Note: the PDK is modified. The flow below ran on IHP SG13G2 with a modified .lib file, in which the cells' delays, pin capacitances and power were randomly rescaled. The results are therefore not those of the original IHP SG13G2. The other PDK files (.lef, .gds, wire RC) are unchanged.

$ cat config.mk
export PLATFORM = ihp-sg13g2
export DESIGN_NAME = fetch_unit
export DESIGN_NICKNAME = d
export VERILOG_FILES = /design/src/rtl/cpu_pkg.sv /design/src/rtl/fetch_next_pc.sv /design/src/rtl/fetch_unit.sv
export SDC_FILE = /design/constraint.sdc
export NUM_CORES = 1
export LEC_CHECK = 0
export BUFFER_PORTS_ARGS = -buffer_cell sg13g2_buf_2
export CORE_MARGIN = 24
export CORE_UTILIZATION = 50
export CTS_CLUSTER_SIZE = 6
export DETAILED_ROUTE_END_ITERATION = 6
export LIB_FILES = /design/modified/sg13g2_stdcell_typ_1p20V_25C.lib
export PLACE_DENSITY = 0.87
export SYNTH_ARGS = -nofsm -noshare
export SYNTH_HDL_FRONTEND = slang
export SYNTH_SLANG_ARGS = --single-unit
$ cat constraint.sdc
create_clock -name clk -period 1.94 [get_ports clk]
set_input_delay 0.291 -clock clk [delete_from_list [all_inputs] [get_ports clk]]
set_output_delay 0.291 -clock clk [all_outputs]
set_load 0.005 [all_outputs]
$ cat src/rtl/cpu_pkg.sv
`default_nettype none
// ============================================================================
//  Module      : cpu_pkg
//  Description : Shared CPU definitions: fetch FSM state encoding, reset PC
//                default, opcode constants and immediate sign-extend helpers.
//  Revision    : 1.0 - initial release
// ============================================================================
package cpu_pkg;

    // Default word address the fetch unit starts from after reset.
    localparam logic [15:0] c_RESET_PC_DEFAULT = 16'h0000;

    // Fetch unit state encoding (explicit 2-bit width).
    localparam int          c_STATE_W  = 2;
    localparam logic [1:0]  c_ST_IDLE  = 2'd0;
    localparam logic [1:0]  c_ST_FETCH = 2'd1;
    localparam logic [1:0]  c_ST_ISSUE = 2'd2;
    localparam logic [1:0]  c_ST_HALT  = 2'd3;

    typedef enum logic [c_STATE_W-1:0] {
        ST_IDLE  = c_ST_IDLE,
        ST_FETCH = c_ST_FETCH,
        ST_ISSUE = c_ST_ISSUE,
        ST_HALT  = c_ST_HALT
    } fetch_state_t;

    // Opcode field occupies instr[15:11].
    localparam logic [4:0] c_OP_BRN  = 5'h10;
    localparam logic [4:0] c_OP_BAL  = 5'h11;
    localparam logic [4:0] c_OP_JAL  = 5'h12;
    localparam logic [4:0] c_OP_JMP  = 5'h13;
    localparam logic [4:0] c_OP_JALR = 5'h14;
    localparam logic [4:0] c_OP_JR   = 5'h15;
    localparam logic [4:0] c_OP_HLT  = 5'h1F;

    // Sign-extend the 11-bit jump displacement to a full PC-width offset.
    function automatic logic [15:0] sext11(input logic [10:0] imm);
        return {{5{imm[10]}}, imm};
    endfunction

    // Sign-extend the 8-bit branch displacement to a full PC-width offset.
    function automatic logic [15:0] sext8(input logic [7:0] imm);
        return {{8{imm[7]}}, imm};
    endfunction

endpackage : cpu_pkg
`default_nettype wire

$ cat src/rtl/fetch_next_pc.sv
`default_nettype none
// ============================================================================
//  Module      : fetch_next_pc
//  Description : Combinational next-PC selection and link address. Register
//                redirects beat the PC-relative jump, which beats a taken
//                branch, which beats sequential flow. All arithmetic wraps
//                modulo 2^16.
//  Revision    : 1.0 - initial release
// ============================================================================
module fetch_next_pc
    import cpu_pkg::*;
(
    input  logic [15:0] pc,
    input  logic [15:0] instr,
    input  logic        pc_src,
    input  logic        jmp,
    input  logic        jalr,
    input  logic        jr,
    input  logic [15:0] reg_target,
    output logic [15:0] next_pc,
    output logic [15:0] link_pc
);

    logic [15:0] w_pc_inc;
    logic        w_unused_opcode;

    // Opcode bits are decoded elsewhere; only the displacement field matters here.
    assign w_unused_opcode = ^instr[15:11];

    assign w_pc_inc = pc + 16'd1;
    assign link_pc  = w_pc_inc;

    // Prioritised redirect selection; displacements are relative to PC+1.
    always_comb begin
        next_pc = w_pc_inc;
        if (jr || jalr) begin
            next_pc = reg_target;
        end else if (jmp) begin
            next_pc = w_pc_inc + sext11(instr[10:0]);
        end else if (pc_src) begin
            next_pc = w_pc_inc + sext8(instr[7:0]);
        end
    end

endmodule : fetch_next_pc
`default_nettype wire

$ cat src/rtl/fetch_unit.sv
`default_nettype none
// ============================================================================
//  Module      : fetch_unit
//  Description : Instruction fetch unit. Requests one word at PC, holds it in
//                an instruction register until the core consumes it, then
//                advances PC (sequential, branch, jump or register-indirect)
//                and fetches again. A halting instruction parks the unit in
//                HALT until reset.
//  Revision    : 1.0 - initial release
// ============================================================================
module fetch_unit
    import cpu_pkg::*;
#(
    parameter logic [15:0] RESET_PC = c_RESET_PC_DEFAULT,
    parameter int          IMEM_AW  = 16
) (
    input  logic               clk,
    input  logic               rst,
    input  logic               start,
    output logic               imem_req,
    output logic [IMEM_AW-1:0] imem_addr,
    input  logic               imem_ack,
    input  logic [15:0]        imem_rdata,
    output logic [15:0]        instr,
    output logic               instr_valid,
    input  logic               instr_ready,
    input  logic               pc_src,
    input  logic               jmp,
    input  logic               jalr,
    input  logic               jr,
    input  logic               hlt,
    input  logic [15:0]        reg_target,
    output logic [15:0]        link_pc,
    output logic               halted,
    output logic [15:0]        retired
);

    fetch_state_t r_state;
    fetch_state_t w_state_nxt;

    logic [15:0]  r_pc;
    logic [15:0]  r_instr;
    logic [15:0]  r_retired;
    logic [15:0]  w_next_pc;
    logic         w_fetch_done;
    logic         w_consume;

    // Next PC and link address are pure functions of PC, instruction and redirects.
    fetch_next_pc u_next_pc (
        .pc         (r_pc),
        .instr      (r_instr),
        .pc_src     (pc_src),
        .jmp        (jmp),
        .jalr       (jalr),
        .jr         (jr),
        .reg_target (reg_target),
        .next_pc    (w_next_pc),
        .link_pc    (link_pc)
    );

    // State register.
    always_ff @(posedge clk or posedge rst) begin
        if (rst) begin
            r_state <= ST_IDLE;
        end else begin
            r_state <= w_state_nxt;
        end
    end

    // Next-state logic; ack and start are only honoured in their own states,
    // and redirects only matter on the consume handshake.
    always_comb begin
        w_state_nxt  = r_state;
        w_fetch_done = 1'b0;
        w_consume    = 1'b0;
        case (r_state)
            ST_IDLE: begin
                if (start) begin
                    w_state_nxt = ST_FETCH;
                end
            end
            ST_FETCH: begin
                if (imem_ack) begin
                    w_fetch_done = 1'b1;
                    w_state_nxt  = ST_ISSUE;
                end
            end
            ST_ISSUE: begin
                if (instr_ready) begin
                    w_consume   = 1'b1;
                    w_state_nxt = hlt ? ST_HALT : ST_FETCH;
                end
            end
            ST_HALT: begin
                w_state_nxt = ST_HALT;
            end
            default: begin
                w_state_nxt = ST_IDLE;
            end
        endcase
    end

    // Instruction register captures read data on the accepting ack.
    always_ff @(posedge clk or posedge rst) begin
        if (rst) begin
            r_instr <= 16'h0000;
        end else if (w_fetch_done) begin
            r_instr <= imem_rdata;
        end
    end

    // PC and retired counter advance together when the core consumes instr;
    // a halting instruction still updates PC and is counted.
    always_ff @(posedge clk or posedge rst) begin
        if (rst) begin
            r_pc      <= RESET_PC;
            r_retired <= 16'h0000;
        end else if (w_consume) begin
            r_pc      <= w_next_pc;
            r_retired <= r_retired + 16'd1;
        end
    end

    // Memory address is PC truncated or zero-extended to the memory width.
    generate
        if (IMEM_AW == 16) begin : g_addr_exact
            assign imem_addr = r_pc;
        end else if (IMEM_AW > 16) begin : g_addr_wide
            assign imem_addr = {{(IMEM_AW-16){1'b0}}, r_pc};
        end else begin : g_addr_narrow
            assign imem_addr = r_pc[IMEM_AW-1:0];
        end
    endgenerate

    assign imem_req    = (r_state == ST_FETCH);
    assign instr_valid = (r_state == ST_ISSUE);
    assign halted      = (r_state == ST_HALT);
    assign instr       = r_instr;
    assign retired     = r_retired;

endmodule : fetch_unit
`default_nettype wire
$ cat ihp-sg13g2_excerpts/config.mk
# Some lines of ihp-sg13g2/config.mk
# A value set with ?= is a default, which the design's own settings replace.
export DONT_USE_CELLS += \
sg13g2_lgcp_1 \
sg13g2_sighold \
sg13g2_slgcp_1 \
sg13g2_dfrbp_2
export IO_PLACER_V ?= Metal2
export IO_PLACER_H ?= Metal3
export MIN_ROUTING_LAYER    ?= Metal2
export MAX_ROUTING_LAYER    ?= Metal5
$ cat ihp-sg13g2_excerpts/tech.lef
# Some lines of ihp-sg13g2/lef/sg13g2_tech.lef
LAYER Metal2
  TYPE ROUTING ;
  DIRECTION VERTICAL ;
  PITCH 0.48 ;
  WIDTH 0.20 ;
END Metal2
LAYER Metal3
  TYPE ROUTING ;
  DIRECTION HORIZONTAL ;
  PITCH 0.42 ;
  WIDTH 0.20 ;
END Metal3
LAYER Metal4
  TYPE ROUTING ;
  DIRECTION VERTICAL ;
  PITCH 0.48 ;
  WIDTH 0.20 ;
END Metal4
LAYER Metal5
  TYPE ROUTING ;
  DIRECTION HORIZONTAL ;
  PITCH 0.42 ;
  WIDTH 0.20 ;
END Metal5
# Some lines of ihp-sg13g2/lef/sg13g2_stdcell.lef
SITE CoreSite
  CLASS CORE ;
  SIZE 0.48 BY 3.78 ;
END CoreSite
$ cat ihp-sg13g2_excerpts/setRC.tcl
# Some lines of ihp-sg13g2/setRC.tcl
# kohm/um and pF/um, for estimates until the routed wires are extracted.
set_layer_rc -layer Metal2 -resistance 2.53519E-03 -capacitance 1.69121E-04
set_layer_rc -layer Metal3 -resistance 1.54329E-03 -capacitance 1.82832E-04
set_layer_rc -layer Metal4 -resistance 6.31424E-04 -capacitance 1.66454E-04
set_layer_rc -layer Metal5 -resistance 6.84051E-04 -capacitance 8.57431E-05
set_wire_rc -signal -resistance 2.07259E-03 -capacitance 1.73072E-04
set_wire_rc -clock -resistance 2.48603E-03 -capacitance 1.44812E-04
$ cat ihp-sg13g2_excerpts/modified/cells.lib
/* Modified .lib (not the original IHP SG13G2 values) */
/* An excerpt, not the whole library; the values are the modified ones that the flow read. It holds,
   for a selection of cell families, the type with the most instances after synthesis of run 1. Some
   cells of the worst setup path after synthesis of run 1 are included. Delay tables are given for
   some arcs of that path, cut to the rows and columns near its slews and loads. Of an arc's
   conditions, only those that set its delay on the path are kept. Further tables are examples, with
   their first few index points only. Everything else is left out. */
/* /design/modified/sg13g2_stdcell_typ_1p20V_25C.lib (modified) */
library (sg13g2_stdcell_typ_1p20V_25C) {
  delay_model : table_lookup;
  capacitive_load_unit (1,pf);
  leakage_power_unit : "1pW";
  time_unit : "1ns";
  voltage_unit : "1V";
  nom_voltage : 1.2;
  power_lut_template (POWER_7x7ds1) {
    variable_1 : input_transition_time;
    variable_2 : total_output_net_capacitance;
  }
  lu_table_template (TIMING_DELAY_7x7ds1) {
    variable_1 : input_net_transition;
    variable_2 : total_output_net_capacitance;
  }
  power_lut_template (passive_POWER_7x1ds1) {
    variable_1 : input_transition_time;
  }
  cell (sg13g2_a21oi_1) {
    area : 9.072;
    cell_leakage_power : 49.2251;
    pin (Y) {
      direction : "output";
      function : "!((A1*A2)+B1)";
      timing () {
        related_pin : "A1";
        timing_sense : negative_unate;
        timing_type : combinational;
        cell_rise (TIMING_DELAY_7x7ds1) {
          index_1 ("0.0186, 0.0966, 0.174");
          index_2 ("0.001, 0.0234");
          values ( \
            "0.0375282, 0.142962", \
            "0.0581182, 0.16893", \
            "0.0693893, 0.190762" \
          );
        }
      }
    }
    pin (A1) {
      direction : "input";
      capacitance : 0.00349615;
      rise_capacitance : 0.00346367;
      fall_capacitance : 0.00352863;
    }
    pin (A2) {
      direction : "input";
      capacitance : 0.00353741;
      rise_capacitance : 0.00359115;
      fall_capacitance : 0.00348367;
    }
    pin (B1) {
      direction : "input";
      capacitance : 0.00333882;
      rise_capacitance : 0.00342061;
      fall_capacitance : 0.00325704;
    }
  }
  cell (sg13g2_and2_1) {
    area : 9.072;
    cell_leakage_power : 83.9421;
    pin (X) {
      direction : "output";
      function : "(A*B)";
    }
    pin (A) {
      direction : "input";
      capacitance : 0.00264426;
      rise_capacitance : 0.00264614;
      fall_capacitance : 0.00264237;
    }
    pin (B) {
      direction : "input";
      capacitance : 0.00263756;
      rise_capacitance : 0.00269308;
      fall_capacitance : 0.00258205;
    }
  }
  cell (sg13g2_and4_1) {
    area : 14.5152;
    pin (X) {
      direction : "output";
      function : "(A*B*C*D)";
      timing () {
        related_pin : "D";
        timing_sense : positive_unate;
        timing_type : combinational;
        cell_rise (TIMING_DELAY_7x7ds1) {
          index_1 ("0.0186, 0.0966");
          index_2 ("0.001, 0.0234");
          values ( \
            "0.138272, 0.22029", \
            "0.165943, 0.24834" \
          );
        }
      }
    }
    pin (A) {
      direction : "input";
      capacitance : 0.00246456;
      rise_capacitance : 0.00245066;
      fall_capacitance : 0.00247847;
    }
    pin (B) {
      direction : "input";
      capacitance : 0.00259562;
      rise_capacitance : 0.00263147;
      fall_capacitance : 0.00255976;
    }
    pin (C) {
      direction : "input";
      capacitance : 0.00259084;
      rise_capacitance : 0.00263637;
      fall_capacitance : 0.00254531;
    }
    pin (D) {
      direction : "input";
      capacitance : 0.00259912;
      rise_capacitance : 0.00265446;
      fall_capacitance : 0.00254376;
    }
  }
  cell (sg13g2_and4_2) {
    area : 16.3296;
    pin (X) {
      direction : "output";
      function : "(A*B*C*D)";
      timing () {
        related_pin : "D";
        timing_sense : positive_unate;
        timing_type : combinational;
        cell_rise (TIMING_DELAY_7x7ds1) {
          index_1 ("0.0186, 0.0966");
          index_2 ("0.001, 0.0468, 0.078");
          values ( \
            "0.16631, 0.264272, 0.311298", \
            "0.194634, 0.292965, 0.340302" \
          );
        }
      }
    }
    pin (A) {
      direction : "input";
      capacitance : 0.00246862;
      rise_capacitance : 0.00245955;
      fall_capacitance : 0.0024777;
    }
    pin (B) {
      direction : "input";
      capacitance : 0.00259228;
      rise_capacitance : 0.00263299;
      fall_capacitance : 0.00255159;
    }
    pin (C) {
      direction : "input";
      capacitance : 0.00259001;
      rise_capacitance : 0.00264034;
      fall_capacitance : 0.00253967;
    }
    pin (D) {
      direction : "input";
      capacitance : 0.00259698;
      rise_capacitance : 0.00265711;
      fall_capacitance : 0.00253686;
    }
  }
  cell (sg13g2_buf_1) {
    area : 7.2576;
    cell_leakage_power : 72.8092;
    pin (X) {
      direction : "output";
      function : "A";
    }
    pin (A) {
      direction : "input";
      capacitance : 0.00298767;
      rise_capacitance : 0.0030264;
      fall_capacitance : 0.00294895;
    }
  }
  cell (sg13g2_buf_2) {
    area : 9.072;
    pin (X) {
      direction : "output";
      function : "A";
      timing () {
        related_pin : "A";
        timing_sense : positive_unate;
        timing_type : combinational;
        cell_rise (TIMING_DELAY_7x7ds1) {
          index_1 ("0.0186, 0.0966");
          index_2 ("0.001, 0.0468");
          values ( \
            "0.0325196, 0.0731972", \
            "0.0542349, 0.0955393" \
          );
        }
      }
    }
    pin (A) {
      direction : "input";
      capacitance : 0.00345742;
      rise_capacitance : 0.00351516;
      fall_capacitance : 0.00339969;
    }
  }
  cell (sg13g2_dfrbpq_1) {
    area : 48.9888;
    cell_leakage_power : 239.943;
    pin (Q) {
      direction : "output";
      function : "IQ";
      timing () {
        related_pin : "CLK";
        timing_sense : non_unate;
        timing_type : rising_edge;
        cell_rise (TIMING_DELAY_7x7ds1) {
          index_1 ("0.0186, 0.0966");
          index_2 ("0.001, 0.0234, 0.039");
          values ( \
            "0.134428, 0.190538, 0.22779", \
            "0.166739, 0.223344, 0.260695" \
          );
        }
      }
    }
    pin (CLK) {
      direction : "input";
      capacitance : 0.00340671;
      rise_capacitance : 0.0036523;
      fall_capacitance : 0.00312018;
      internal_power () {
        rise_power (passive_POWER_7x1ds1) {
          index_1 ("0.0186, 0.0966, 0.174");
          values ( \
            "0.0199947, 0.0192955, 0.0193433" \
          );
        }
      }
    }
    pin (D) {
      direction : "input";
      capacitance : 0.00174613;
      rise_capacitance : 0.00173372;
      fall_capacitance : 0.00175856;
    }
    pin (RESET_B) {
      direction : "input";
      capacitance : 0.00625659;
      rise_capacitance : 0.00626881;
      fall_capacitance : 0.00624641;
    }
    ff (IQ,IQN) {
      clear : "RESET_B'";
      clocked_on : "CLK";
      next_state : "D";
    }
  }
  cell (sg13g2_inv_1) {
    area : 5.4432;
    cell_leakage_power : 32.7617;
    pin (Y) {
      direction : "output";
      function : "!(A)";
      timing () {
        related_pin : "A";
        timing_sense : negative_unate;
        timing_type : combinational;
        cell_rise (TIMING_DELAY_7x7ds1) {
          index_1 ("0.0186, 0.0966, 0.174");
          index_2 ("0.001, 0.0234, 0.039");
          values ( \
            "0.0108993, 0.0449954, 0.0679126", \
            "0.0211117, 0.0675109, 0.0913413", \
            "0.0262134, 0.0853459, 0.111956" \
          );
        }
      }
    }
    pin (A) {
      direction : "input";
      capacitance : 0.00372769;
      rise_capacitance : 0.00379496;
      fall_capacitance : 0.00366042;
    }
  }
  cell (sg13g2_mux2_1) {
    area : 18.144;
    cell_leakage_power : 187.218;
    pin (X) {
      direction : "output";
      function : "(!S*A0)+(S*A1)";
      timing () {
        related_pin : "A0";
        timing_sense : positive_unate;
        timing_type : combinational;
        cell_rise (TIMING_DELAY_7x7ds1) {
          index_1 ("0.0186, 0.0966, 0.174");
          index_2 ("0.001, 0.0234, 0.039");
          values ( \
            "0.0474351, 0.0898365, 0.116489", \
            "0.068758, 0.111359, 0.138069", \
            "0.083268, 0.126405, 0.153201" \
          );
        }
      }
      internal_power () {
        related_pin : "S";
        rise_power (POWER_7x7ds1) {
          index_1 ("0.0186, 0.0966, 0.174");
          index_2 ("0.001, 0.0234");
          values ( \
            "0.0178812, 0.018631", \
            "0.0177013, 0.0184131", \
            "0.0176398, 0.0182121" \
          );
        }
      }
    }
    pin (A0) {
      direction : "input";
      capacitance : 0.00380935;
      rise_capacitance : 0.00386752;
      fall_capacitance : 0.00375117;
    }
    pin (A1) {
      direction : "input";
      capacitance : 0.00395192;
      rise_capacitance : 0.00400985;
      fall_capacitance : 0.00389398;
    }
    pin (S) {
      direction : "input";
      capacitance : 0.00691892;
      rise_capacitance : 0.00698233;
      fall_capacitance : 0.00685552;
    }
  }
  cell (sg13g2_nand2_1) {
    area : 7.2576;
    cell_leakage_power : 31.6858;
    pin (Y) {
      direction : "output";
      function : "!(A*B)";
    }
    pin (A) {
      direction : "input";
      capacitance : 0.00346312;
      rise_capacitance : 0.00351317;
      fall_capacitance : 0.00341306;
    }
    pin (B) {
      direction : "input";
      capacitance : 0.00357374;
      rise_capacitance : 0.00371524;
      fall_capacitance : 0.00343224;
    }
  }
  cell (sg13g2_nand3_1) {
    area : 9.072;
    pin (Y) {
      direction : "output";
      function : "!(A*B*C)";
      timing () {
        related_pin : "C";
        timing_sense : negative_unate;
        timing_type : combinational;
        cell_fall (TIMING_DELAY_7x7ds1) {
          index_1 ("0.0186, 0.0966, 0.174");
          index_2 ("0.001, 0.0234, 0.039");
          values ( \
            "0.053722, 0.180962, 0.268316", \
            "0.0779193, 0.210337, 0.29816", \
            "0.0938957, 0.235172, 0.324151" \
          );
        }
      }
    }
    pin (A) {
      direction : "input";
      capacitance : 0.00345572;
      rise_capacitance : 0.00349889;
      fall_capacitance : 0.00341256;
    }
    pin (B) {
      direction : "input";
      capacitance : 0.00361139;
      rise_capacitance : 0.00373789;
      fall_capacitance : 0.00348488;
    }
    pin (C) {
      direction : "input";
      capacitance : 0.003575;
      rise_capacitance : 0.0037203;
      fall_capacitance : 0.00342971;
    }
  }
  cell (sg13g2_nor2_1) {
    area : 7.2576;
    cell_leakage_power : 53.071;
    pin (Y) {
      direction : "output";
      function : "!(A+B)";
    }
    pin (A) {
      direction : "input";
      capacitance : 0.00459143;
      rise_capacitance : 0.00454839;
      fall_capacitance : 0.00463446;
    }
    pin (B) {
      direction : "input";
      capacitance : 0.00440778;
      rise_capacitance : 0.00451908;
      fall_capacitance : 0.00429646;
    }
  }
  cell (sg13g2_nor2_2) {
    area : 10.8864;
    pin (Y) {
      direction : "output";
      function : "!(A+B)";
      timing () {
        related_pin : "B";
        timing_sense : negative_unate;
        timing_type : combinational;
        cell_rise (TIMING_DELAY_7x7ds1) {
          index_1 ("0.0186, 0.0966, 0.174, 0.3294");
          index_2 ("0.001, 0.0234");
          values ( \
            "0.0186365, 0.0595903", \
            "0.0309509, 0.0799452", \
            "0.0372876, 0.0969678", \
            "0.0460754, 0.122998" \
          );
        }
      }
    }
    pin (A) {
      direction : "input";
      capacitance : 0.00876301;
      rise_capacitance : 0.00869398;
      fall_capacitance : 0.00883205;
    }
    pin (B) {
      direction : "input";
      capacitance : 0.00846252;
      rise_capacitance : 0.00868419;
      fall_capacitance : 0.00824084;
    }
  }
  cell (sg13g2_o21ai_1) {
    area : 9.072;
    cell_leakage_power : 81.0496;
    pin (Y) {
      direction : "output";
      function : "!((A1+A2)*B1)";
      timing () {
        related_pin : "A1";
        timing_sense : negative_unate;
        timing_type : combinational;
        cell_rise (TIMING_DELAY_7x7ds1) {
          index_1 ("0.0186, 0.0966, 0.174");
          index_2 ("0.001, 0.0234");
          values ( \
            "0.0367628, 0.122995", \
            "0.0524416, 0.140818", \
            "0.0626362, 0.156071" \
          );
        }
      }
    }
    pin (A1) {
      direction : "input";
      capacitance : 0.00445045;
      rise_capacitance : 0.00457272;
      fall_capacitance : 0.00432817;
    }
    pin (A2) {
      direction : "input";
      capacitance : 0.00440959;
      rise_capacitance : 0.00465635;
      fall_capacitance : 0.00416283;
    }
    pin (B1) {
      direction : "input";
      capacitance : 0.00423671;
      rise_capacitance : 0.0043555;
      fall_capacitance : 0.00411792;
    }
  }
  cell (sg13g2_or2_1) {
    area : 9.072;
    cell_leakage_power : 42.5112;
    pin (X) {
      direction : "output";
      function : "(A+B)";
      timing () {
        related_pin : "A";
        timing_sense : positive_unate;
        timing_type : combinational;
        cell_rise (TIMING_DELAY_7x7ds1) {
          index_1 ("0.0186, 0.0966, 0.174");
          index_2 ("0.001, 0.0234");
          values ( \
            "0.0394567, 0.0856387", \
            "0.0654713, 0.11202", \
            "0.0822479, 0.129405" \
          );
        }
      }
    }
    pin (A) {
      direction : "input";
      capacitance : 0.00313531;
      rise_capacitance : 0.00312331;
      fall_capacitance : 0.0031473;
    }
    pin (B) {
      direction : "input";
      capacitance : 0.00291734;
      rise_capacitance : 0.00298318;
      fall_capacitance : 0.00285149;
    }
  }
  cell (sg13g2_xnor2_1) {
    area : 14.5152;
    cell_leakage_power : 72.0638;
    pin (Y) {
      direction : "output";
      function : "!(A^B)";
      timing () {
        related_pin : "B";
        timing_sense : positive_unate;
        timing_type : combinational;
        when : "A";
        cell_fall (TIMING_DELAY_7x7ds1) {
          index_1 ("0.0186, 0.0966, 0.174");
          index_2 ("0.001, 0.0234");
          values ( \
            "0.0676235, 0.153399", \
            "0.0977205, 0.185764", \
            "0.117263, 0.206394" \
          );
        }
      }
      internal_power () {
        related_pin : "B";
        rise_power (POWER_7x7ds1) {
          index_1 ("0.0186, 0.0966");
          index_2 ("0.001, 0.0234, 0.039");
          values ( \
            "0.00867058, 0.00863454, 0.00843783", \
            "0.00830304, 0.00847488, 0.00843312" \
          );
        }
      }
    }
    pin (A) {
      direction : "input";
      capacitance : 0.00820781;
      rise_capacitance : 0.00825627;
      fall_capacitance : 0.00815936;
    }
    pin (B) {
      direction : "input";
      capacitance : 0.00742893;
      rise_capacitance : 0.00746003;
      fall_capacitance : 0.00739783;
    }
  }
}
# results with the modified .lib
Use of the excerpt's cells after synthesis of run 1
- instances and area (cell ; count ; area of all instances (sq um)):
    dfrbpq_1 ; 50 ; 2449.4
    o21ai_1 ; 46 ; 417.3
    nand2_1 ; 42 ; 304.8
    nor2_1 ; 41 ; 297.6
    xnor2_1 ; 34 ; 493.5
    buf_1 ; 32 ; 232.2
    mux2_1 ; 26 ; 471.7
    nand3_1 ; 26 ; 235.9
    inv_1 ; 26 ; 141.5
    a21oi_1 ; 18 ; 163.3
    buf_2 ; 12 ; 108.9
    and2_1 ; 10 ; 90.7
    or2_1 ; 9 ; 81.6
    and4_1 ; 8 ; 116.1
    nor2_2 ; 2 ; 21.8
    and4_2 ; 1 ; 16.3
    other types (18) ; 133 ; 1574.3
    total ; 516 ; 7217.0

Slew, load and delay along the worst setup path after synthesis of run 1
OpenSTA, ideal clock, no wires.
- path kind: register to register
- clock arrival at the launching flip-flop: 0.0000 ns
- arc by arc (cell ; pins ; edge in and out ; input slew (ns) ; fanout ; load (pF) ; cell delay (ns)):
    dfrbpq_1 ; CLK -> Q ; rise -> rise ; 0.0000 ; 7 ; 0.0283 ; 0.1944
    nor2b_2 ; B_N -> Y ; rise -> rise ; 0.1055 ; 3 ; 0.0114 ; 0.0902
    and2_1 ; B -> X ; rise -> rise ; 0.0433 ; 1 ; 0.0035 ; 0.0875
    buf_2 ; A -> X ; rise -> rise ; 0.0287 ; 4 ; 0.0118 ; 0.0450
    and4_1 ; D -> X ; rise -> rise ; 0.0211 ; 1 ; 0.0035 ; 0.1484
    buf_2 ; A -> X ; rise -> rise ; 0.0410 ; 4 ; 0.0177 ; 0.0537
    and4_2 ; D -> X ; rise -> rise ; 0.0279 ; 3 ; 0.0150 ; 0.1998
    nand3_1 ; C -> Y ; rise -> fall ; 0.0652 ; 2 ; 0.0156 ; 0.1533
    nor2_2 ; B -> Y ; fall -> rise ; 0.1455 ; 3 ; 0.0150 ; 0.0699
    nand3_1 ; C -> Y ; rise -> fall ; 0.0594 ; 2 ; 0.0156 ; 0.1513
    nor2_2 ; B -> Y ; fall -> rise ; 0.1455 ; 4 ; 0.0188 ; 0.0792
    nand4_1 ; D -> Y ; rise -> fall ; 0.0679 ; 1 ; 0.0074 ; 0.1417
    xnor2_1 ; B -> Y ; fall -> fall ; 0.1179 ; 1 ; 0.0018 ; 0.1061
- arrival: 1.5204 ns
- data required time: 1.8348 ns
- setup slack: 0.3144 ns

# results with the modified .lib
==> impl_metrics.env, run 1 <==
export IMPL_drtPass1Iterations=5
export IMPL_crit_family="simple AND/OR/NAND/NOR gates"
export IMPL_r2r_start="imem_addr[1]"
export IMPL_setup_violations=0
export IMPL_synth_nets=558
export IMPL_chipHeight_microns=168
export IMPL_crit_chain="and3_1 > buf_1 > a21oi_1 > nor4_1 > or2_1 > a221oi_1 > buf_1 > o21ai_1 > mux2_1 > a22oi_1 > nand4_1 > nand4_1"
export IMPL_grt_pass1_vias=4176
export IMPL_status="complete, no violations"
export IMPL_seq_area_frac_synth=0.339
export IMPL_final_max_slew_viol_count=0
export IMPL_setup_tns_ns=0
export IMPL_peakVddDrop_mv=9.95
export IMPL_wirelength_microns=18500
export IMPL_place_area_sq_um=8200
export IMPL_rsz0062_at_grt="false"
export IMPL_final_cell_area_sq_um=8400
export IMPL_switching_share=0.281
export IMPL_cts_buffers=9
export IMPL_h_tree_depth=3
export IMPL_cellInternalPower_mw=4.79
export IMPL_num_vias=4435
export IMPL_grt_start_max_net_pins=9
export IMPL_hold_class="flip-flop to flip-flop"
export IMPL_multi_input_area_sq_um=4240
export IMPL_drtIter0Drc=420
export IMPL_finalCritPeriodShare=0.941
export IMPL_numClockSinks=50
export IMPL_finalCriticalPeriod_ns=1.83
export IMPL_postSynthAreaPerCell_sq_um=14.0
export IMPL_n_fill_cell=765
export IMPL_startpoint="imem_addr[1]"
export IMPL_drc_errors=0
export IMPL_regArea_sq_um=2450
export IMPL_antenna_found_initial=0
export IMPL_p_leak_nw=194
export IMPL_cts_root_buf="buf_4"
export IMPL_cp_max_fo=8
export IMPL_slew_headroom=0.891
export IMPL_ys_ff_latch=50
export IMPL_grt_first_pass_wirelength_microns=28500
export IMPL_antenna_cells=0
export IMPL_gp_congestion=0.536
export IMPL_crit_type="flip-flop to flip-flop"
export IMPL_fp_dieW_microns=168
export IMPL_clockPowerShare=0.108
export IMPL_grt_overflow=0
export IMPL_track_usage=0.0865
export IMPL_worstSkewPairLatency_ns=0.14
export IMPL_tap_cells=0
export IMPL_ys_warn_count=1
export IMPL_drive_above_1_share=0.207
export IMPL_die_area_sq_um=28300
export IMPL_syn2layout_area_growth_pct=16.3
export IMPL_wl_per_cell_microns=28.6
export IMPL_max_stage_delay_ns=0.23
export IMPL_maxCapViolations=0
export IMPL_clock_skew_ns=0.00867
export IMPL_ios=109
export IMPL_fin_nets=684
export IMPL_critPathRequiredTime_ns=1.98
export IMPL_dp_final_hpwl_microns=15200
export IMPL_endpoint_kind="flip-flop"
export IMPL_routed_via_density=6.87
export IMPL_crit_arrival_ns=1.86
export IMPL_p_per_area_nw_per_um2=792
export IMPL_synth_area_sq_um=7220
export IMPL_tritoncts="done"
export IMPL_drv_fanout=0
export IMPL_seq_power_share=0.481
export IMPL_start_util=0.513
export IMPL_ys_types=34
export IMPL_clk_path_buf_depth=2
export IMPL_io_buffers=108
export IMPL_p_switching_mw=1.87
export IMPL_ant_nets=0
export IMPL_hold_start="instr[14]"
export IMPL_fmax_mhz=548
export IMPL_coreArea_sq_um=14100
export IMPL_synthCells=516
export IMPL_finalHoldViolCount=0
export IMPL_fp_row_count=31
export IMPL_pwr_share_comb=0.411
export IMPL_worst_pin_slew_ns=0.273
export IMPL_crit_slowest_cell="and3_1"
export IMPL_critPathLaunchType="flip-flop"
export IMPL_path_clk_slew_ns=0.04
export IMPL_critPathBufInv=2
==> layout make-up <==
type | count | area share
flip-flops and latches | 50 | 0.292
clock buffers | 15 | 0.0220
multi-input cells | 393 | 0.505
inverters | 26 | 0.0169
repair buffers | 162 | 0.164
==> power by group through the flow <==
stage / Combinational, mW / Sequential, mW / Clock (mW)
6_report: 2.73 / 3.20 / 0.716
5_1_grt: 2.93 / 3.23 / 0.769
4_1_cts: 2.71 / 3.20 / 0.729
3_5_place_dp: 2.70 / 3.22 / 0
3_3_place_gp: 2.62 / 3.21 / 0
2_1_floorplan: 1.97 / 3.14 / 0
==> synth_stat cells, drive strengths merged <==
cell type   n  area, sq um
dfrbpq     50         2450
buf        47          385
o21ai      46          417
nand2      43          316
nor2       43          319
xnor2      34          494
inv        26          142
mux2       26          472
nand3      26          236
nand4      22          240
a21oi      18          163
a22oi      17          184
nor4       16          185
nor3       15          151
a221oi     12          174
and2       10         90.7
and4        9          132
or2         9         81.6
or4         8          116
xor2        8          116
a21o        7         88.9
and3        7         88.9
nand2b      7         63.5
nor2b       5         49.0
nand3b      3         38.1
or3         2         25.4
==> flip-flops by register name, summed over array words and instances (netlist names) <==
register   count
imem_addr     16
instr         16
r_state        2
retired       16
==> routing by layer <==
layer / GRT usage / routed length, microns / vias up
Metal1: - / - / 2126
Metal2: 0.230 / 9640 / 2045
Metal3: 0.126 / 7540 / 250
Metal4: 0.00237 / 1220 / 14
Metal5: 0 / 78 / -
==> final timing paths <==
path	slack, ns	end	cells past startpoint
max reg2reg	0.11	imem_addr[13]	12
min	0.25	instr[14]	1
min in group asynchronous	0.36	instr[13]	2
max	0.11	imem_addr[13]	12
min reg2reg	0.25	instr[14]	1
max in group asynchronous	1.14	instr[10]	5
==> layout by cell type (no fill, tap or decap), types with 8 or more instances in the layout <==
cell	instances
a21oi_1	18
a221oi_1	12
a22oi_1	17
and2_1	10
and4_1	8
buf_1	51
buf_2	117
buf_4	9
dfrbpq_1	50
inv_1	26
mux2_1	26
nand2_1	42
nand3_1	26
nand4_1	22
nor2_1	41
nor3_1	13
nor4_1	15
o21ai_1	46
or2_1	9
or4_1	8
xnor2_1	34
xor2_1	8
==> stage by stage <==
stage                     hold WS [ns]  setup slack [ns]  std cells  utilization  power [mW]
after floorplan                  0.238             0.314        516            -        5.11
after global placement           0.240             0.188        630        0.583        5.83
after detailed placement         0.243             0.127        630        0.583        5.92
after CTS                        0.252             0.123        645        0.597        6.64
after global routing             0.254           0.00693        646        0.597        6.93
final                            0.251             0.115        646        0.597        6.65
==> worst register-to-register path, stage by stage (launching register included) <==
cell,delay [ns]
dfrbpq_1,0.22
and3_1,0.23
buf_1,0.12
a21oi_1,0.08
nor4_1,0.15
or2_1,0.17
a221oi_1,0.09
buf_1,0.08
o21ai_1,0.14
mux2_1,0.12
a22oi_1,0.12
nand4_1,0.13
nand4_1,0.07
==> repair_timing <==
item,in CTS,in global routing
resized for setup,0,0
setup endpoints to repair,0,3
setup buffers,0,1
hold buffers,0,0
==> logic make-up (layout without fill, tap and decap cells) <==
kind of cell    count (synthesis)  count (layout)  synth area share
simple gates                  225             225             0.295
flops                          50              50             0.339
buf+inv                        73             203            0.0729
compound gates                100             100             0.142
mux                            26              26            0.0654
xor+xnor                       42              42            0.0845
No activity file was read; power rests on OpenSTA's default activity.
==> run 2, diff against run 1 <==
--- a/config.mk
+++ b/config.mk
@@ -6,12 +6,14 @@
 export NUM_CORES = 1
 export LEC_CHECK = 0
 export BUFFER_PORTS_ARGS = -buffer_cell sg13g2_buf_2
+export CELL_PAD_IN_SITES_DETAIL_PLACEMENT = 0
+export CELL_PAD_IN_SITES_GLOBAL_PLACEMENT = 2
 export CORE_MARGIN = 24
-export CORE_UTILIZATION = 50
+export CORE_UTILIZATION = 34
 export CTS_CLUSTER_SIZE = 6
 export DETAILED_ROUTE_END_ITERATION = 6
 export LIB_FILES = /design/modified/sg13g2_stdcell_typ_1p20V_25C.lib
-export PLACE_DENSITY = 0.87
+export PLACE_DENSITY = 0.94
 export SYNTH_ARGS = -nofsm -noshare
 export SYNTH_HDL_FRONTEND = slang
 export SYNTH_SLANG_ARGS = --single-unit
# results with the modified .lib
==> impl_metrics.env, run 2 (synthesized netlist as in run 1, its figures left out) <==
export IMPL_final_max_slew_viol_count=0
export IMPL_finalCriticalPeriod_ns=1.78
export IMPL_fin_nets=692
export IMPL_numClockSinks=50
export IMPL_r2r_start="imem_addr[2]"
export IMPL_p_per_area_nw_per_um2=826
export IMPL_switching_share=0.270
export IMPL_cp_max_fo=7
export IMPL_crit_type="flip-flop to flip-flop"
export IMPL_peakVddDrop_mv=6.45
export IMPL_fmax_mhz=560
export IMPL_crit_chain="buf_1 > and3_1 > buf_1 > buf_1 > and2_1 > or3_1 > nor3_1 > a221oi_1 > nand3b_1 > nand3_1 > mux2_1 > nand4_1 > a22oi_1"
export IMPL_critPathRequiredTime_ns=1.93
export IMPL_metal2_usage=0.173
export IMPL_crit_slowest_cell="a221oi_1"
export IMPL_finalHoldViolCount=0
export IMPL_chipHeight_microns=194
export IMPL_io_buffers=108
export IMPL_cts_repair_resized=0
export IMPL_grt_overflow=0
export IMPL_endpoint_kind="flip-flop"
export IMPL_worst_pin_slew_ns=0.301
export IMPL_crit_end="imem_addr[14]"
export IMPL_drive_above_1_share=0.206
export IMPL_coreArea_sq_um=20300
export IMPL_antenna_found_initial=0
export IMPL_clock_skew_ns=0.00218
export IMPL_path_clk_slew_ns=0.02
export IMPL_clockPowerShare=0.152
export IMPL_reg2regPathDepth=13
export IMPL_p_leak_nw=367
export IMPL_place_area_sq_um=8240
export IMPL_status="complete, no violations"
export IMPL_track_usage=0.0680
export IMPL_antenna_cells=0
export IMPL_pwr_share_comb=0.392
export IMPL_clk_path_buf_depth=2
export IMPL_tritoncts="done"
export IMPL_gp_congestion=0.534
export IMPL_cts_buffers=9
export IMPL_crit_arrival_ns=1.78
export IMPL_num_vias=4208
export IMPL_drv_fanout=0
export IMPL_cellInternalPower_mw=5.15
export IMPL_fin_ws_ns=0.155
export IMPL_critPathBufInv=3
export IMPL_grtUsagemetal4=0.000720
export IMPL_routed_via_density=6.43
export IMPL_hold_buffers=0
export IMPL_max_stage_delay_ns=0.25
export IMPL_crit_family="simple AND/OR/NAND/NOR gates"
export IMPL_rsz0062_at_grt="false"
export IMPL_dp_final_hpwl_microns=15900
export IMPL_critPathLaunchType="flip-flop"
export IMPL_drc_errors=0
export IMPL_final_common_cell="buf_2"
export IMPL_maxCapViolations=0
export IMPL_slew_headroom=0.880
export IMPL_grt_first_pass_wirelength_microns=29200
export IMPL_multi_input_area_sq_um=4240
export IMPL_timing_rr_end="imem_addr[14]"
export IMPL_p_switching_mw=1.90
export IMPL_regArea_sq_um=2450
export IMPL_hold_class="flip-flop to flip-flop"
export IMPL_gr_max_usage_layer="Metal2"
export IMPL_tap_cells=0
export IMPL_cp_common_cell="buf_1"
export IMPL_ant_nets=0
export IMPL_drtPass1Iterations=4
export IMPL_crit_cells=13
export IMPL_dp_slack_ns=0.151
export IMPL_fp_dieW_microns=194
export IMPL_startpoint="imem_addr[2]"
export IMPL_globalRoutemetal3Util=0.106
export IMPL_finalNonFillerCells=654
export IMPL_grt_start_max_net_pins=9
export IMPL_start_util=0.355
export IMPL_fp_row_count=37
export IMPL_n_fill_cell=1293
export IMPL_drtIter0Drc=245
export IMPL_seq_power_share=0.456
export IMPL_worstSkewPairLatency_ns=0.10
export IMPL_final_cell_area_sq_um=8540
export IMPL_rrSetupSlack_ns=0.16
export IMPL_setup_tns_ns=0
export IMPL_wirelength_microns=19300
export IMPL_cts_root_buf="buf_8"
export IMPL_h_tree_depth=3
export IMPL_wl_per_cell_microns=29.6
export IMPL_syn2layout_area_growth_pct=18.3
export IMPL_grt_pass1_vias=4185
export IMPL_die_area_sq_um=37500
export IMPL_dp_cells=636
export IMPL_final_cell_mix="buf_2 (118), buf_1 (58), dfrbpq_1 (50)"
export IMPL_setup_violations=0
export IMPL_ios=109
export IMPL_p_total_mw=7.06
export IMPL_finalCritPeriodShare=0.920
[run 2: cell type report]
| type | instances | share of cell area |
|---|---|---|
| clock buffer | 15 | 0.0312 |
| inverter | 26 | 0.0166 |
| multi-input combinational | 393 | 0.497 |
| sequential | 50 | 0.287 |
| timing repair buffer | 170 | 0.168 |
[run 2: timing repair]
action,CTS,global route
setup buffers,0,3
hold endpoints to repair,0,0
endpoints found under the setup margin,0,1
[run 2: how the worst min path moves through the flow]
| stage | startpoint | to | depth (start not counted) |
|---|---|---|---|
| after floorplan | instr[11] | instr[11] | 1 |
| after global placement | instr[13] | instr[13] | 1 |
| after detailed placement | instr[15] | instr[15] | 1 |
| after CTS | instr[15] | instr[15] | 1 |
| after global routing | instr[13] | instr[13] | 1 |
| final | instr[15] | instr[15] | 1 |
[run 2: metal layers]
| layer | vias to the layer above | wire (microns) |
|---|---|---|
| Metal5 | - | 0 |
| Metal4 | 0 | 493 |
| Metal3 | 97 | 8320 |
| Metal2 | 1971 | 10500 |
| Metal1 | 2140 | - |
[run 2: stage by stage]
step                       util  hold slack, ns
after floorplan               -           0.238
after global placement    0.405           0.241
after detailed placement  0.405           0.243
after CTS                 0.418           0.248
after global routing      0.420           0.252
final                     0.420           0.245
[run 2: power by group through the flow]
stage / Combinational, mW / Clock [mW] / Sequential [mW]
2_1_floorplan: 1.97 / 0 / 3.14
6_report: 2.77 / 1.07 / 3.22
3_3_place_gp: 2.71 / 0 / 3.23
3_5_place_dp: 2.73 / 0 / 3.24
5_1_grt: 2.99 / 1.13 / 3.25
4_1_cts: 2.74 / 1.09 / 3.22
[run 2: worst reg2reg max path: stages (launching register included)]
cell	delay, ns
dfrbpq_1	0.17
buf_1	0.09
and3_1	0.15
buf_1	0.11
buf_1	0.07
and2_1	0.14
or3_1	0.12
nor3_1	0.04
a221oi_1	0.25
nand3b_1	0.13
nand3_1	0.14
mux2_1	0.11
nand4_1	0.09
a22oi_1	0.08
==> run 3, diff against run 2 <==
--- a/config.mk
+++ b/config.mk
@@ -13,7 +13,7 @@
 export CTS_CLUSTER_SIZE = 6
 export DETAILED_ROUTE_END_ITERATION = 6
 export LIB_FILES = /design/modified/sg13g2_stdcell_typ_1p20V_25C.lib
-export PLACE_DENSITY = 0.94
+export PLACE_DENSITY = 0.89
 export SYNTH_ARGS = -nofsm -noshare
 export SYNTH_HDL_FRONTEND = slang
 export SYNTH_SLANG_ARGS = --single-unit
# results with the modified .lib
==> impl_metrics.env, run 3 (synthesized netlist as in run 1, its figures left out) <==
export IMPL_chipHeight_microns=194
export IMPL_wl_metal3_microns=8510
export IMPL_drive_above_1_share=0.205
export IMPL_h_tree_depth=3
export IMPL_final_cell_mix="buf_2 (117), buf_1 (60), dfrbpq_1 (50)"
export IMPL_clock_skew_ns=0.00409
export IMPL_grt_pass1_vias=4335
export IMPL_tap_cells=0
export IMPL_drc_errors=0
export IMPL_dp_cells=639
export IMPL_wl_per_cell_microns=30.1
export IMPL_final_max_slew_viol_count=0
export IMPL_wirelength_microns=19700
export IMPL_fin_nets=693
export IMPL_path_clk_slew_ns=0.02
export IMPL_p_total_mw=7.07
export IMPL_worst_pin_slew_ns=0.321
export IMPL_whs_ns=0.246
export IMPL_dp_final_hpwl_microns=16300
export IMPL_status="complete, no violations"
export IMPL_finalCritPeriodShare=0.928
export IMPL_fmax_mhz=556
export IMPL_gp_congestion=0.545
export IMPL_antenna_cells=0
export IMPL_endpoint_kind="flip-flop"
export IMPL_track_usage=0.0704
export IMPL_p_per_area_nw_per_um2=827
export IMPL_numClockSinks=50
export IMPL_peakVddDrop_mv=9.95
export IMPL_drv_fanout=0
export IMPL_tritoncts="done"
export IMPL_num_vias=4274
export IMPL_cts_buffers=9
export IMPL_wl_metal4_microns=763
export IMPL_p_leak_nw=366
export IMPL_coreArea_sq_um=20300
export IMPL_rsz0062_at_grt="false"
export IMPL_io_buffers=108
export IMPL_drtPass1Iterations=4
export IMPL_fp_row_count=37
export IMPL_slew_headroom=0.872
export IMPL_grt_start_max_net_pins=9
export IMPL_fp_dieW_microns=194
export IMPL_setup_tns_ns=0
export IMPL_hold_class="flip-flop to flip-flop"
export IMPL_finalCriticalPeriod_ns=1.80
export IMPL_die_area_sq_um=37500
export IMPL_clk_path_buf_depth=2
export IMPL_dp_slack_ns=0.164
export IMPL_maxCapViolations=0
export IMPL_crit_arrival_ns=1.79
export IMPL_fin_ws_ns=0.141
export IMPL_ios=109
export IMPL_grt_first_pass_wirelength_microns=30100
export IMPL_setup_violations=0
export IMPL_start_util=0.355
export IMPL_antenna_found_initial=0
export IMPL_worstSkewPairLatency_ns=0.11
export IMPL_cp_max_fo=8
export IMPL_critPathLaunchType="flip-flop"
export IMPL_crit_type="flip-flop to flip-flop"
export IMPL_syn2layout_area_growth_pct=18.4
export IMPL_routed_via_density=6.53
export IMPL_ant_nets=0
export IMPL_finalHoldViolCount=0
export IMPL_n_fill_cell=1314
export IMPL_drtIter0Drc=226
export IMPL_final_common_cell="buf_2"
export IMPL_critPathRequiredTime_ns=1.94
export IMPL_grt_overflow=0
export IMPL_cts_root_buf="buf_8"
export IMPL_wl_metal2_microns=10500
export IMPL_finalNonFillerCells=655
-- run 3: changes by cell type in the layout (fill, tap and decap cells not counted) --
| cell | previous run | this run |
|---|---|---|
| buf_2 | 118 | 117 |
| buf_1 | 58 | 60 |
-- run 3: path summary, 6_finish.rpt --
| check | end | slack (ns) | cells past startpoint | start |
|---|---|---|---|---|
| max | imem_addr[14] | 0.14 | 11 | imem_addr[0] |
| min | instr[12] | 0.25 | 1 | instr[12] |
| min reg2reg | instr[12] | 0.25 | 1 | instr[12] |
| min in group asynchronous | retired[7] | 0.40 | 2 | rst |
| max reg2reg | imem_addr[14] | 0.14 | 11 | imem_addr[0] |
| max in group asynchronous | imem_addr[10] | 1.12 | 5 | rst |
-- run 3: area by class of cell --
type                            instances  area [sq um]  share of cell area
Sequential cell                        50          2450               0.287
Inverter                               26           142              0.0166
Timing Repair Buffer                  171          1440               0.169
Clock buffer                           15           267              0.0312
Multi-Input combinational cell        393          4240               0.497
-- run 3: power breakdown --
| group | internal [mW] | switching, mW |
|---|---|---|
| Sequential | 3.01 | 0.210 |
| Combinational | 1.39 | 1.39 |
| Clock | 0.747 | 0.320 |
| Total | 5.14 | 1.92 |
-- run 3: layer usage --
layer	share of wire	GRT usage
Metal2	0.53	0.176
Metal3	0.43	0.111
Metal4	0.039	0.00228
Metal5	0	0
-- run 3: repair_timing --
item,in CTS,in global routing
setup endpoints to repair,0,2
gates resized for setup,0,0
hold buffers,0,0
setup buffers,0,1
-- run 3: worst max-delay path, stage by stage, from the launching register on --
cell and delay, ns:
dfrbpq_1 0.22, and3_1 0.17, buf_2 0.08, buf_2 0.06, nand4_1 0.13, and4_1 0.18
a221oi_1 0.28, nand3b_1 0.13, nand3_1 0.14, mux2_1 0.11, nand4_1 0.11, a22oi_1 0.08
-- run 3: through the flow --
| stage | util | instance area, sq um |
|---|---|---|
| floorplan | - | 7220 |
| global placement | 0.406 | 8270 |
| detailed placement | 0.406 | 8270 |
| CTS | 0.419 | 8530 |
| global route | 0.420 | 8540 |
| finish | 0.420 | 8540 |
